--- src/rtl/ari_tx_arbiter_if.sv ---
// Channel-side Avalon-ST and ARI-side signals of the TX arbiter.
// slave is the arbiter's view; master is the driving environment.
interface ari_tx_arbiter_if;
    logic [31:0] i_ch0_data;
    logic        i_ch0_valid;
    logic        i_ch0_sop;
    logic        i_ch0_eop;
    logic [1:0]  i_ch0_empty;
    logic        o_ch0_ready;

    logic [31:0] i_ch1_data;
    logic        i_ch1_valid;
    logic        i_ch1_sop;
    logic        i_ch1_eop;
    logic [1:0]  i_ch1_empty;
    logic        o_ch1_ready;

    logic        o_ari_val;
    logic        o_ari_sof;
    logic        o_ari_eof;
    logic [31:0] o_ari_data;
    logic [1:0]  o_ari_be;
    logic        i_ari_ack;
    logic [14:0] o_ari_frame_len;
    logic        o_ari_frame_len_val;

    modport slave (
        input  i_ch0_data, i_ch0_valid, i_ch0_sop, i_ch0_eop, i_ch0_empty,
        output o_ch0_ready,
        input  i_ch1_data, i_ch1_valid, i_ch1_sop, i_ch1_eop, i_ch1_empty,
        output o_ch1_ready,
        output o_ari_val, o_ari_sof, o_ari_eof, o_ari_data, o_ari_be,
        input  i_ari_ack,
        output o_ari_frame_len, o_ari_frame_len_val
    );

    modport master (
        output i_ch0_data, i_ch0_valid, i_ch0_sop, i_ch0_eop, i_ch0_empty,
        input  o_ch0_ready,
        output i_ch1_data, i_ch1_valid, i_ch1_sop, i_ch1_eop, i_ch1_empty,
        input  o_ch1_ready,
        input  o_ari_val, o_ari_sof, o_ari_eof, o_ari_data, o_ari_be,
        output i_ari_ack,
        input  o_ari_frame_len, o_ari_frame_len_val
    );
endinterface

--- src/rtl/ari_tx_arbiter.sv ---
// Two-channel Avalon-ST to ARI packet arbiter: strips the length word,
// round-robin on simultaneous start, zero-latency payload pass-through.
module ari_tx_arbiter #(
    parameter int CNT_W = 16
) (
    input  logic             i_clk,
    input  logic             i_rst_n,
    ari_tx_arbiter_if.slave  bus,
    output logic [1:0]       o_grant,
    output logic [CNT_W-1:0] o_pkt_cnt0,
    output logic [CNT_W-1:0] o_pkt_cnt1,
    output logic             o_err
);

    typedef enum logic [1:0] {
        IDLE,
        LEN,
        SOF,
        DATA
    } state_t;

    state_t           state_q, state_d;
    logic [1:0]       grant_q, grant_d;
    logic             last_q, last_d;
    logic [14:0]      flen_q, flen_d;
    logic             err_q, err_d;
    logic [CNT_W-1:0] cnt0_q, cnt1_q;
    logic             inc0, inc1;

    logic             g_valid;
    logic             g_eop;
    logic [31:0]      g_data;
    logic [1:0]       g_empty;

    logic             req0, req1;
    logic             flush0, flush1;
    logic [1:0]       rdy;
    logic             val, sof, eof, fval;

    // Granted-channel mux; an all-ones empty makes byte enables zero when idle
    always_comb begin
        g_valid = 1'b0;
        g_eop   = 1'b0;
        g_data  = '0;
        g_empty = 2'b11;
        unique case (1'b1)
            grant_q[0]: begin
                g_valid = bus.i_ch0_valid;
                g_eop   = bus.i_ch0_eop;
                g_data  = bus.i_ch0_data;
                g_empty = bus.i_ch0_empty;
            end
            grant_q[1]: begin
                g_valid = bus.i_ch1_valid;
                g_eop   = bus.i_ch1_eop;
                g_data  = bus.i_ch1_data;
                g_empty = bus.i_ch1_empty;
            end
            default: ;
        endcase
    end

    assign req0   = bus.i_ch0_valid & bus.i_ch0_sop;
    assign req1   = bus.i_ch1_valid & bus.i_ch1_sop;
    assign flush0 = bus.i_ch0_valid & ~bus.i_ch0_sop;
    assign flush1 = bus.i_ch1_valid & ~bus.i_ch1_sop;

    always_comb begin
        state_d = state_q;
        grant_d = grant_q;
        last_d  = last_q;
        flen_d  = flen_q;
        err_d   = 1'b0;
        rdy     = 2'b00;
        val     = 1'b0;
        sof     = 1'b0;
        eof     = 1'b0;
        fval    = 1'b0;
        inc0    = 1'b0;
        inc1    = 1'b0;
        unique case (state_q)
            IDLE: begin
                rdy   = {flush1, flush0};
                err_d = flush0 | flush1;
                if (req0 && req1) begin
                    grant_d = last_q ? 2'b01 : 2'b10;
                end else if (req0) begin
                    grant_d = 2'b01;
                end else if (req1) begin
                    grant_d = 2'b10;
                end
                if (req0 || req1) begin
                    state_d = LEN;
                end
            end
            LEN: begin
                rdy = grant_q;
                if (g_valid) begin
                    flen_d = g_data[14:0];
                    if (g_eop) begin
                        // A packet with no payload is dropped
                        err_d   = 1'b1;
                        last_d  = grant_q[1];
                        grant_d = 2'b00;
                        state_d = IDLE;
                    end else begin
                        state_d = SOF;
                    end
                end
            end
            SOF, DATA: begin
                val  = g_valid;
                sof  = g_valid & (state_q == SOF);
                eof  = g_eop;
                fval = 1'b1;
                rdy  = grant_q & {2{bus.i_ari_ack}};
                if (g_valid && bus.i_ari_ack) begin
                    if (g_eop) begin
                        last_d  = grant_q[1];
                        grant_d = 2'b00;
                        inc0    = grant_q[0];
                        inc1    = grant_q[1];
                        state_d = IDLE;
                    end else begin
                        state_d = DATA;
                    end
                end
            end
            default: state_d = IDLE;
        endcase
    end

    always_ff @(posedge i_clk or negedge i_rst_n) begin
        if (!i_rst_n) begin
            state_q <= IDLE;
            grant_q <= 2'b00;
            last_q  <= 1'b1;
            flen_q  <= '0;
            err_q   <= 1'b0;
            cnt0_q  <= '0;
            cnt1_q  <= '0;
        end else begin
            state_q <= state_d;
            grant_q <= grant_d;
            last_q  <= last_d;
            flen_q  <= flen_d;
            err_q   <= err_d;
            if (inc0) begin
                cnt0_q <= cnt0_q + 1'b1;
            end
            if (inc1) begin
                cnt1_q <= cnt1_q + 1'b1;
            end
        end
    end

    // Flush readies are input-driven, so hold them off during reset
    assign bus.o_ch0_ready         = rdy[0] & i_rst_n;
    assign bus.o_ch1_ready         = rdy[1] & i_rst_n;
    assign bus.o_ari_val           = val;
    assign bus.o_ari_sof           = sof;
    assign bus.o_ari_eof           = eof;
    assign bus.o_ari_data          = g_data;
    assign bus.o_ari_be            = ~g_empty;
    assign bus.o_ari_frame_len     = flen_q;
    assign bus.o_ari_frame_len_val = fval;

    assign o_grant    = grant_q;
    assign o_pkt_cnt0 = cnt0_q;
    assign o_pkt_cnt1 = cnt1_q;
    assign o_err      = err_q;

endmodule

--- src/flat_wrapper.sv ---
// flat-port wrapper written by rule: the top's interface ports become plain ports
module ari_tx_arbiter_flat 
#(
    parameter int CNT_W = 16
)
  (i_clk, i_rst_n, o_grant, o_pkt_cnt0, o_pkt_cnt1, o_err, bus_i_ch0_data, bus_i_ch0_valid, bus_i_ch0_sop, bus_i_ch0_eop, bus_i_ch0_empty, bus_o_ch0_ready, bus_i_ch1_data, bus_i_ch1_valid, bus_i_ch1_sop, bus_i_ch1_eop, bus_i_ch1_empty, bus_o_ch1_ready, bus_o_ari_val, bus_o_ari_sof, bus_o_ari_eof, bus_o_ari_data, bus_o_ari_be, bus_i_ari_ack, bus_o_ari_frame_len, bus_o_ari_frame_len_val);
  ari_tx_arbiter_if bus_i ();
  input  logic i_clk;
  input  logic i_rst_n;
  output logic [1:0] o_grant;
  output logic [CNT_W-1:0] o_pkt_cnt0;
  output logic [CNT_W-1:0] o_pkt_cnt1;
  output logic o_err;
  input wire logic [$bits(bus_i.i_ch0_data)-1:0] bus_i_ch0_data;
  input wire logic [$bits(bus_i.i_ch0_valid)-1:0] bus_i_ch0_valid;
  input wire logic [$bits(bus_i.i_ch0_sop)-1:0] bus_i_ch0_sop;
  input wire logic [$bits(bus_i.i_ch0_eop)-1:0] bus_i_ch0_eop;
  input wire logic [$bits(bus_i.i_ch0_empty)-1:0] bus_i_ch0_empty;
  output wire logic [$bits(bus_i.o_ch0_ready)-1:0] bus_o_ch0_ready;
  input wire logic [$bits(bus_i.i_ch1_data)-1:0] bus_i_ch1_data;
  input wire logic [$bits(bus_i.i_ch1_valid)-1:0] bus_i_ch1_valid;
  input wire logic [$bits(bus_i.i_ch1_sop)-1:0] bus_i_ch1_sop;
  input wire logic [$bits(bus_i.i_ch1_eop)-1:0] bus_i_ch1_eop;
  input wire logic [$bits(bus_i.i_ch1_empty)-1:0] bus_i_ch1_empty;
  output wire logic [$bits(bus_i.o_ch1_ready)-1:0] bus_o_ch1_ready;
  output wire logic [$bits(bus_i.o_ari_val)-1:0] bus_o_ari_val;
  output wire logic [$bits(bus_i.o_ari_sof)-1:0] bus_o_ari_sof;
  output wire logic [$bits(bus_i.o_ari_eof)-1:0] bus_o_ari_eof;
  output wire logic [$bits(bus_i.o_ari_data)-1:0] bus_o_ari_data;
  output wire logic [$bits(bus_i.o_ari_be)-1:0] bus_o_ari_be;
  input wire logic [$bits(bus_i.i_ari_ack)-1:0] bus_i_ari_ack;
  output wire logic [$bits(bus_i.o_ari_frame_len)-1:0] bus_o_ari_frame_len;
  output wire logic [$bits(bus_i.o_ari_frame_len_val)-1:0] bus_o_ari_frame_len_val;
  assign bus_i.i_ch0_data = bus_i_ch0_data;
  assign bus_i.i_ch0_valid = bus_i_ch0_valid;
  assign bus_i.i_ch0_sop = bus_i_ch0_sop;
  assign bus_i.i_ch0_eop = bus_i_ch0_eop;
  assign bus_i.i_ch0_empty = bus_i_ch0_empty;
  assign bus_o_ch0_ready = bus_i.o_ch0_ready;
  assign bus_i.i_ch1_data = bus_i_ch1_data;
  assign bus_i.i_ch1_valid = bus_i_ch1_valid;
  assign bus_i.i_ch1_sop = bus_i_ch1_sop;
  assign bus_i.i_ch1_eop = bus_i_ch1_eop;
  assign bus_i.i_ch1_empty = bus_i_ch1_empty;
  assign bus_o_ch1_ready = bus_i.o_ch1_ready;
  assign bus_o_ari_val = bus_i.o_ari_val;
  assign bus_o_ari_sof = bus_i.o_ari_sof;
  assign bus_o_ari_eof = bus_i.o_ari_eof;
  assign bus_o_ari_data = bus_i.o_ari_data;
  assign bus_o_ari_be = bus_i.o_ari_be;
  assign bus_i.i_ari_ack = bus_i_ari_ack;
  assign bus_o_ari_frame_len = bus_i.o_ari_frame_len;
  assign bus_o_ari_frame_len_val = bus_i.o_ari_frame_len_val;
  ari_tx_arbiter #(.CNT_W(CNT_W)) u_core (.i_clk(i_clk), .i_rst_n(i_rst_n), .bus(bus_i), .o_grant(o_grant), .o_pkt_cnt0(o_pkt_cnt0), .o_pkt_cnt1(o_pkt_cnt1), .o_err(o_err));
endmodule
--- config.mk ---
export PLATFORM = ihp-sg13g2
export DESIGN_NAME = ari_tx_arbiter_flat
export DESIGN_NICKNAME = d
export VERILOG_FILES = /design/src/rtl/ari_tx_arbiter_if.sv /design/src/rtl/ari_tx_arbiter.sv /design/src/flat_wrapper.sv
export SDC_FILE = /design/constraint.sdc
export NUM_CORES = 1
export LEC_CHECK = 0
export ABC_CLOCK_PERIOD_IN_PS = 2440
export BUFFER_PORTS_ARGS = -buffer_cell sg13g2_buf_2
export CORE_MARGIN = 25
export CORE_UTILIZATION = 50
export DETAILED_ROUTE_END_ITERATION = 8
export GPL_ROUTABILITY_DRIVEN = 0
export PLACE_DENSITY = 0.95
export SYNTH_ARGS = -nofsm -noshare
export SYNTH_HDL_FRONTEND = slang
export SYNTH_SLANG_ARGS = --single-unit
--- constraint.sdc ---
create_clock -name i_clk -period 2.44 [get_ports i_clk]
set_input_delay 0.488 -clock i_clk [delete_from_list [all_inputs] [get_ports i_clk]]
set_output_delay 0.488 -clock i_clk [all_outputs]
set_load 0.02 [all_outputs]
# Word level (Yosys, flattened, before mapping)
# Index checks and enable logic that the tools add are counted.
# word_totals
regBits	53
inputBits	77
out_inout_bits	90
# op_classes
addsub	2
eq_ne	7
muxes	36
bitwise	12
reduce_logical	10
# ops
op	n
32-bit one-hot mux with 2 select lines	1
16-bit by 1-bit adder with 16-bit output (second input constant)	2
2-bit 2-to-1 mux	12
2-bit one-hot mux with 3 select lines	3
1-bit 2-to-1 mux	15
3-bit AND reduction	3
1-bit one-hot mux with 2 select lines	4
1-bit bitwise AND	7
2-bit by 1-bit inequality test with 1-bit output (second input constant)	3
2-bit equality test (second input constant)	2
4-bit by 1-bit inequality test with 1-bit output (second input constant)	1
2-bit one-hot mux with 2 select lines	1
2-bit bitwise AND	1
2-bit by 1-bit equality test with 1-bit output (second input constant)	1
1-bit logical AND	2
2-bit logical NOT	1
1-bit inverter	2
2-bit inverter	1
2-bit AND reduction	1
2-bit nonzero test	1
2-bit OR reduction	1
1-bit logical OR	1
1-bit OR	1

# Longest topological paths before layout
# Gate-level depths: netlist of the first run.
# logic_depth
depth_word	5
mapped_depth	6

# Worst setup path after synthesis of the first run
# Ideal clock, no wire load.
# synth_path
kind	in2out
start	in bus_i_ch0_valid
end	out bus_o_ari_sof
t_arrival_ns	0.954
required_ns	1.952
setup_slack_ns	0.998
stages	3
path_cell_list	a22oi_1 -> buf_4 -> nor3_1
# synth_via
elab_chain_len	3
# synth_rtl
element	line	rtl
start, declared	flat_wrapper.sv:15	input wire logic [$bits(bus_i.i_ch0_valid)-1:0] bus_i_ch0_valid;
1-bit one-hot mux with 2 select lines	ari_tx_arbiter.sv:46	unique case (1'b1)
1-bit bitwise AND	ari_tx_arbiter.sv:113	sof = g_valid & (state_q == SOF);
1-bit 2-to-1 mux	ari_tx_arbiter.sv:81	unique case (state_q)
end, declared	flat_wrapper.sv:27	output wire logic [$bits(bus_i.o_ari_sof)-1:0] bus_o_ari_sof;
# No other way between the ends.

# Final worst setup path of the first run
# layout_path
start	reg u_core.grant_q[0], in the netlist u_core.o_grant[0]
end	out bus_o_ari_data[15]
# layout_via
elab_chain_len	1
# layout_rtl
element	line	rtl
start, declared	ari_tx_arbiter.sv:23	logic [1:0] grant_q, grant_d;
start signal, assigned	ari_tx_arbiter.sv:144	grant_q <= grant_d;
32-bit one-hot mux with 2 select lines	ari_tx_arbiter.sv:46	
end, declared	flat_wrapper.sv:29	output wire logic [$bits(bus_i.o_ari_data)-1:0] bus_o_ari_data;
# No other way between the ends.

==> results of run 1 <==
==> stage by stage <==
| step | power [mW] | cells | instance area (um2) |
|---|---|---|---|
| 6_report | 1.55 | 490 | 6720 |
| 4_1_cts | 1.56 | 490 | 6720 |
| 3_5_place_dp | 1.25 | 478 | 6580 |
| 3_3_place_gp | 1.24 | 478 | 6580 |
| 5_1_grt | 1.59 | 490 | 6720 |
| 2_1_floorplan | 1.19 | 299 | 4990 |
==> state kept, by name, indices dropped and copies added, names as in the netlist <==
signal                      cells
u_core.o_pkt_cnt0              16
u_core.o_pkt_cnt1              16
u_core.bus.o_ari_frame_len     15
u_core.o_grant                  2
u_core.state_q                  2
u_core.last_q                   1
u_core.o_err                    1
==> per-layer routing <==
| layer | global-route usage | routed length, um | up-vias |
|---|---|---|---|
| Metal5 | 0 | 0 | - |
| Metal4 | 0.00709 | 893 | 0 |
| Metal3 | 0.119 | 5650 | 119 |
| Metal2 | 0.230 | 7650 | 1230 |
| Metal1 | - | - | 1447 |
==> report_power, final <==
part / internal, mW / total (mW) / switching (mW)
Clock: 0.140 / 0.322 / 0.182
Sequential: 1.17 / 1.17 / 0
Combinational: 0.0352 / 0.0632 / 0.0280
Total: 1.34 / 1.55 / 0.210
==> layout by cell type (no fill, tap or decap) <==
cell type  Yosys  final
a21o_1         2      2
a21oi_1       18     18
a22oi_1       39     39
and2_1         6      6
and3_1         2      2
and4_1         3      3
buf_1         12     28
buf_2          2    166
buf_4          1      9
dfrbpq_1      53     53
inv_1         39     42
mux2_1         1      1
nand2_1       11     11
nand2b_1       4      4
nand3_1       18     18
nand4_1       11     11
nor2_1        22     22
nor2_2         1      1
nor2b_1        8      8
nor3_1         2      2
nor4_2         5      5
o21ai_1        6      6
or4_1          1      1
xnor2_1       26     26
xor2_1         6      6
==> logic make-up (layout without fill, tap and decap cells) <==
logic type             count (synthesis)  after routing  synth area share
flip-flops                            53             53             0.521
AO/OA/AOI/OAI                         65             65             0.134
multiplexers                           1              1           0.00364
AND/OR/NAND/NOR                       94             94             0.182
XOR/XNOR                              32             32            0.0932
buffers and inverters                 54            245            0.0666
==> area by class of cell <==
type	count	area, um2	area share
flip-flops and latches	53	2600	0.386
repair buffers	194	1710	0.254
inverters	39	212	0.0316
clock inverters	3	16.3	0.00243
multi-input cells	192	2060	0.306
clock buffers	9	131	0.0194
==> worst paths after layout <==
path | endpoint | slack [ps] | cells after the start
max | bus_o_ari_data[15] | 730 | 6
min in group asynchronous | u_core.o_pkt_cnt0[12] | 500 | 1
min | u_core.o_pkt_cnt1[15] | 280 | 1
max reg2reg | u_core.o_pkt_cnt0[14] | 830 | 7
max in group asynchronous | u_core.bus.o_ari_frame_len[12] | 1210 | 4
min reg2reg | u_core.o_pkt_cnt1[15] | 280 | 1
==> critical path: stages, from the launching register on <==
cell and delay [ps]:
dfrbpq_1 250, buf_1 160, buf_1 160, buf_1 190
a22oi_1 90, inv_1 50, buf_2 100
==> impl_metrics.tcl, run 1 <==
set metrics [dict create \
    grt_pass1_vias 2778 \
    antenna_found_initial 0 \
    rsz0062_at_grt "no" \
    finalSetupViolations 0 \
    grt_pass1_wl_um 20500 \
    fin_crit_sh 0.702 \
    p_per_area_nw_per_um2 231 \
    worstPathMaxFanout 8 \
    ys_top_cells_by_area "dfrbpq_1 52%, a22oi_1 8.5%, xnor2_1 7.6%, inv_1 4.3%, a21oi_1 3.3%" \
    grt_max_degree 9 \
    taps 0 \
    rows 26 \
    final_util 0.688 \
    clk_latency_ps 230 \
    synthFlopType "dfrbpq_1" \
    num_vias 2796 \
    core_um2 9770 \
    syn_area_um2 4990 \
    skew_ps 6.52 \
    clockRootBuffer "buf_4" \
    synth.most_common_cell "dfrbpq_1" \
    outcome "finished, final reports clean" \
    fmax_ghz 0.584 \
    final_max_slew_viol_count 0 \
    fin_nets 566 \
    grt-ovfl-total 0 \
    cts_setup_buffers 0 \
    gr-usage-all-layers 0.0854 \
    synthToLayoutAreaGrowth_pct 34.8 \
    clockBufferDepth 2 \
    seq_area_frac_synth 0.521 \
    yosysUniqueCellTypes 25 \
    synth_seq_cells 53 \
    cp-end-kind "output port" \
    syn_nets 376 \
    holdWs_ps 281 \
    cts-hold-fix-buffers 0 \
    irDropWorstVdd_mv 2.09 \
    cts-buffers-inserted 9 \
    slew_headroom 0.876 \
    synth_top_area_cell "dfrbpq_1" \
    tightest_slew_ps 312 \
    syn_inst 299 \
    first_iter_violations 140 \
    htree_levels 3 \
    io_buffers 166 \
    setup_tns_ps 0 \
    via_per_inst 5.71 \
    synth_common_cells "53 x dfrbpq_1, 39 x a22oi_1, 39 x inv_1, 26 x xnor2_1, 22 x nor2_1" \
    critPathRequiredTime_ps 1950 \
    die_area_um2 22500 \
    antenna_cells 0 \
    nFillCells 466 \
    hold_start "u_core.o_pkt_cnt1[15]" \
    ios 167 \
    avgSynthCellArea_um2 16.7 \
    crit_start "u_core.o_grant[0]" \
    drv_fanout 0 \
    tritoncts "built" \
    yosysTopAreaCellShare 0.521 \
    start_util 0.511 \
    pre_cts_slack_ps 650 \
    drtAntennaViolNets 0 \
    maxCapViolations 0 \
    clkTransAtPathRegs_ps 50 \
    r2r-start "u_core.o_grant[1]" \
    wl_per_cell_um 29.0 \
    leakage_nw 236 \
    hold_viol 0 \
    worstPathArrival_ps 1220 \
    dp_hpwl_um 12200 \
    cts-resized-gates 0 \
    die_h_um 150 \
    cts_sinks 53 \
    drtPass1Iterations 4 \
    yosysWarnings 1 \
    path_class "register to output port" \
    hold_path.class "register to register" \
    startpoint_type "register" \
    finalCriticalPeriod_ps 1710 \
    routed_wl_um 14200 \
    setup_ws_ps 727 \
    drc 0 \
    drive_above_1_share 0.369 \
    die_w_um 150 \
]
No activity file was read; power rests on OpenSTA's default activity.
==> inputs of run 2 (changes only) <==
Settings changed: ABC_CLOCK_PERIOD_IN_PS 2440 to 1700, CORE_UTILIZATION 50 to 47, PLACE_DENSITY 0.95 to 0.91.
Clock period 2.44 ns to 1.7 ns, I/O delays scaled along.
==> impl_metrics.tcl, run 2 (synthesized netlist as in run 1, its figures left out) <==
set metrics [dict create \
    setup_tns_ps 0 \
    nFillCells 505 \
    drive_above_1_share 0.375 \
    drc 0 \
    leakage_nw 249 \
    wl_per_cell_um 28.8 \
    drtAntennaViolNets 0 \
    startpoint_type "register" \
    taps 0 \
    clkTransAtPathRegs_ps 40 \
    io_buffers 166 \
    synthToLayoutAreaGrowth_pct 35.4 \
    core_um2 10000 \
    finalSetupViolations 0 \
    clk_latency_ps 230 \
    first_iter_violations 195 \
    fin_crit_sh 0.925 \
    cts_sinks 53 \
    die_h_um 153 \
    via_per_inst 5.73 \
    gr-usage-all-layers 0.0799 \
    routed_wl_um 14200 \
    finalCriticalPeriod_ps 1570 \
    die_area_um2 23400 \
    grt-ovfl-total 0 \
    grt_max_degree 9 \
    p_per_area_nw_per_um2 327 \
    maxCapViolations 0 \
    skew_ps 6.07 \
    metal3_wirelength_um 5630 \
    htree_levels 3 \
    antenna_found_initial 0 \
    grt_pass1_vias 2771 \
    final_max_slew_viol_count 0 \
    hold_path.class "register to register" \
    rows 26 \
    setup_ws_ps 128 \
    start_util 0.496 \
    hold_viol 0 \
    fin_nets 569 \
    path_class "register to output port" \
    worstPathArrival_ps 1230 \
    clockBufferDepth 2 \
    worstPathMaxFanout 8 \
    drv_fanout 0 \
    die_w_um 153 \
    num_vias 2827 \
    tritoncts "built" \
    antenna_cells 0 \
    critPathRequiredTime_ps 1360 \
    clockRootBuffer "buf_4" \
    rsz0062_at_grt "no" \
    slew_headroom 0.886 \
    grt_pass1_wl_um 20300 \
    irDropWorstVdd_mv 2.38 \
    cts-buffers-inserted 9 \
    dp_hpwl_um 12300 \
    drtPass1Iterations 4 \
    holdWs_ps 279 \
    final_cell_mix "170 x buf_2, 53 x dfrbpq_1, 42 x inv_1" \
    tightest_slew_ps 287 \
    mostFrequentLayoutCell "buf_2" \
    route.metal4.wl_um 506 \
    ios 167 \
    wl_metal2_um 8060 \
    outcome "finished, final reports clean" \
    pre_cts_slack_ps 203 \
    cts-hold-fix-buffers 0 \
    fmax_ghz 0.636 \
    cp-end-kind "output port" \
]
run 2: changes by cell type in the layout (fill, tap and decap cells not counted):
cell   change
buf_1      -1
buf_2      +4
run 2: through the flow:
stage | total power, mW | cells | utilization | area (um2)
4_1_cts | 2.22 | 493 | 0.671 | 6750
2_1_floorplan | 1.71 | 299 | - | 4990
3_3_place_gp | 1.78 | 481 | 0.657 | 6600
6_report | 2.21 | 493 | 0.672 | 6750
5_1_grt | 2.28 | 493 | 0.672 | 6750
3_5_place_dp | 1.79 | 481 | 0.657 | 6600
run 2: report_power, final:
group	switching [mW]	total, mW	internal, mW
Combinational	0.0385	0.0892	0.0507
Sequential	0	1.68	1.68
Clock	0.244	0.444	0.200
run 2: worst max-delay path, stage by stage, from the launching register on:
cell and delay, ps:
dfrbpq_1 260, buf_1 190, buf_2 160, buf_1 140, a22oi_1 110, inv_1 50, buf_2 100
run 2: timing repair:
item / in CTS / in global routing
setup endpoints to repair: 0 / 15
setup buffers: 0 / 0
gates resized for setup: 0 / 3
run 2: final timing paths:
path,start,to,slack (ps),depth (start not counted)
min in group asynchronous,i_rst_n,u_core.bus.o_ari_frame_len[4],360,1
max,u_core.o_grant[0],bus_o_ari_data[14],130,6
min reg2reg,u_core.o_pkt_cnt1[15],u_core.o_pkt_cnt1[15],280,1
max reg2reg,u_core.o_grant[0],u_core.bus.o_ari_frame_len[4],290,7
max in group asynchronous,i_rst_n,u_core.o_grant[0],840,3
min,u_core.o_pkt_cnt1[15],u_core.o_pkt_cnt1[15],280,1
run 2: metal layers:
metal   global-route usage  part of all wire  vias to the layer above
Metal1                   -                 -                     1458
Metal2               0.220              0.57                     1290
Metal3               0.113              0.40                       79
Metal4                   0             0.036                        0
Metal5                   0                 0                        -
run 2: area by class of cell:
type	count	area, um2	share of cell area
clock inverters	3	16.3	0.00242
repair buffers	197	1740	0.257
inverters	39	212	0.0314
multi-input cells	192	2060	0.305
clock buffers	9	131	0.0193
flip-flops and latches	53	2600	0.385
==> inputs of run 3 (changes only) <==
Settings changed: CORE_ASPECT_RATIO set to 1.2.
==> impl_metrics.tcl, run 3 (synthesized netlist as in run 1, its figures left out) <==
set metrics [dict create \
    outcome "finished, final reports clean" \
    worstPathArrival_ps 1230 \
    path_class "register to output port" \
    die_area_um2 23500 \
    startpoint_type "register" \
    setup_ws_ps 133 \
    antenna_cells 0 \
    final_util 0.663 \
    placed_cells 481 \
    cts-buffers-inserted 9 \
    drv_fanout 0 \
    fmax_ghz 0.638 \
    rsz0062_at_grt "no" \
    leakage_nw 259 \
    pre_cts_slack_ps 141 \
    cts-hold-fix-buffers 0 \
    hold_path.class "register to register" \
    tritoncts "built" \
    finalCriticalPeriod_ps 1570 \
    slew_headroom 0.878 \
    finalNonFillerCells 495 \
    mostFrequentLayoutCell "buf_2" \
    critPathRequiredTime_ps 1360 \
    path_cells "buf_4 > buf_1 > buf_1 > a22oi_1 > nor2b_1 > buf_2" \
    setup_tns_ps 0 \
    via_per_inst 5.72 \
    die_h_um 163 \
    clockBufferDepth 2 \
    synthToLayoutAreaGrowth_pct 35.7 \
    drtPass1Iterations 4 \
    dp_hpwl_um 12400 \
    grt_pass1_vias 2789 \
    io_buffers 166 \
    final_cell_mix "167 x buf_2, 53 x dfrbpq_1, 42 x inv_1" \
    rows 29 \
    clk_latency_ps 230 \
    core_um2 10200 \
    start_util 0.488 \
    wl_per_cell_um 29.4 \
    p_per_area_nw_per_um2 328 \
    cpMostUsedCell "buf_1" \
    routed_wl_um 14600 \
    fin_nets 571 \
    num_vias 2831 \
    reg2reg_slack_ps 320 \
    final_max_slew_viol_count 0 \
    fin_crit_sh 0.921 \
    maxCapViolations 0 \
    taps 0 \
    skew_ps 3.53 \
    crit_slowest_cell "dfrbpq_1" \
    cp-end-kind "output port" \
    hold_viol 0 \
    gr-usage-all-layers 0.0833 \
    antenna_found_initial 0 \
    die_w_um 144 \
    drive_above_1_share 0.370 \
    tightest_slew_ps 306 \
    cts_sinks 53 \
    htree_levels 3 \
    worstPathMaxFanout 8 \
    grt_pass1_wl_um 21200 \
    grt_max_degree 9 \
    slowest_delay_ps 260 \
    first_iter_violations 229 \
    finalSetupViolations 0 \
    clkTransAtPathRegs_ps 50 \
    clockRootBuffer "buf_4" \
    ios 167 \
    grt-ovfl-total 0 \
    irDropWorstVdd_mv 5.98 \
    drtAntennaViolNets 0 \
    drc 0 \
]
run 3: cell count changes in the layout (fill, tap and decap cells not counted), sizes merged:
cell,delta
buf,+2
run 3: routing by layer:
metal	up-vias	part of all wire	wire, um	track usage
Metal3	103	0.41	5920	0.117
Metal5	-	0	0	0
Metal4	0	0.059	855	0.00434
Metal1	1467	-	-	-
Metal2	1261	0.54	7790	0.228
run 3: path summary, 6_finish.rpt:
path,end,start,cells past startpoint
max in group asynchronous,u_core.o_pkt_cnt0[4],i_rst_n,3
max reg2reg,u_core.o_pkt_cnt0[9],u_core.o_grant[0],6
min,u_core.o_pkt_cnt1[15],u_core.o_pkt_cnt1[15],1
min in group asynchronous,u_core.o_pkt_cnt0[15],i_rst_n,1
max,bus_o_ari_be[0],u_core.o_grant[1],6
min reg2reg,u_core.o_pkt_cnt1[15],u_core.o_pkt_cnt1[15],1
run 3: where the power goes:
part | switching (mW) | internal (mW) | total (mW)
clock | 0.256 | 0.200 | 0.456
combinational | 0.0398 | 0.0508 | 0.0906
sequential | 0 | 1.67 | 1.67
run 3: repair_timing:
| action | CTS | global route |
|---|---|---|
| setup endpoints to repair | 0 | 7 |
| setup buffers | 0 | 2 |
| gates resized for setup | 0 | 2 |
run 3: area by class of cell:
type,count,area [um2]
inverter,39,212
sequential,53,2600
fill,506,3440
timing repair buffer,199,1750
clock inverter,3,16.3
multi-input combinational,192,2060
clock buffer,9,131
run 3: critical path, delay by kind of cell (launching register included):
family | cells | cell delay [ps]
buffers and inverters | 4 | 560
and+or+nand+nor | 1 | 80
AOI/OAI and AO/OA | 1 | 90
DFF | 1 | 260
run 3: stage by stage:
| stage | power [mW] | instance area [um2] | hold slack (ps) |
|---|---|---|---|
| floorplan | 1.71 | 4990 | 299 |
| global placement | 1.78 | 6600 | 268 |
| detailed placement | 1.79 | 6600 | 275 |
| CTS | 2.23 | 6750 | 287 |
| global route | 2.28 | 6770 | 299 |
| finish | 2.22 | 6770 | 284 |
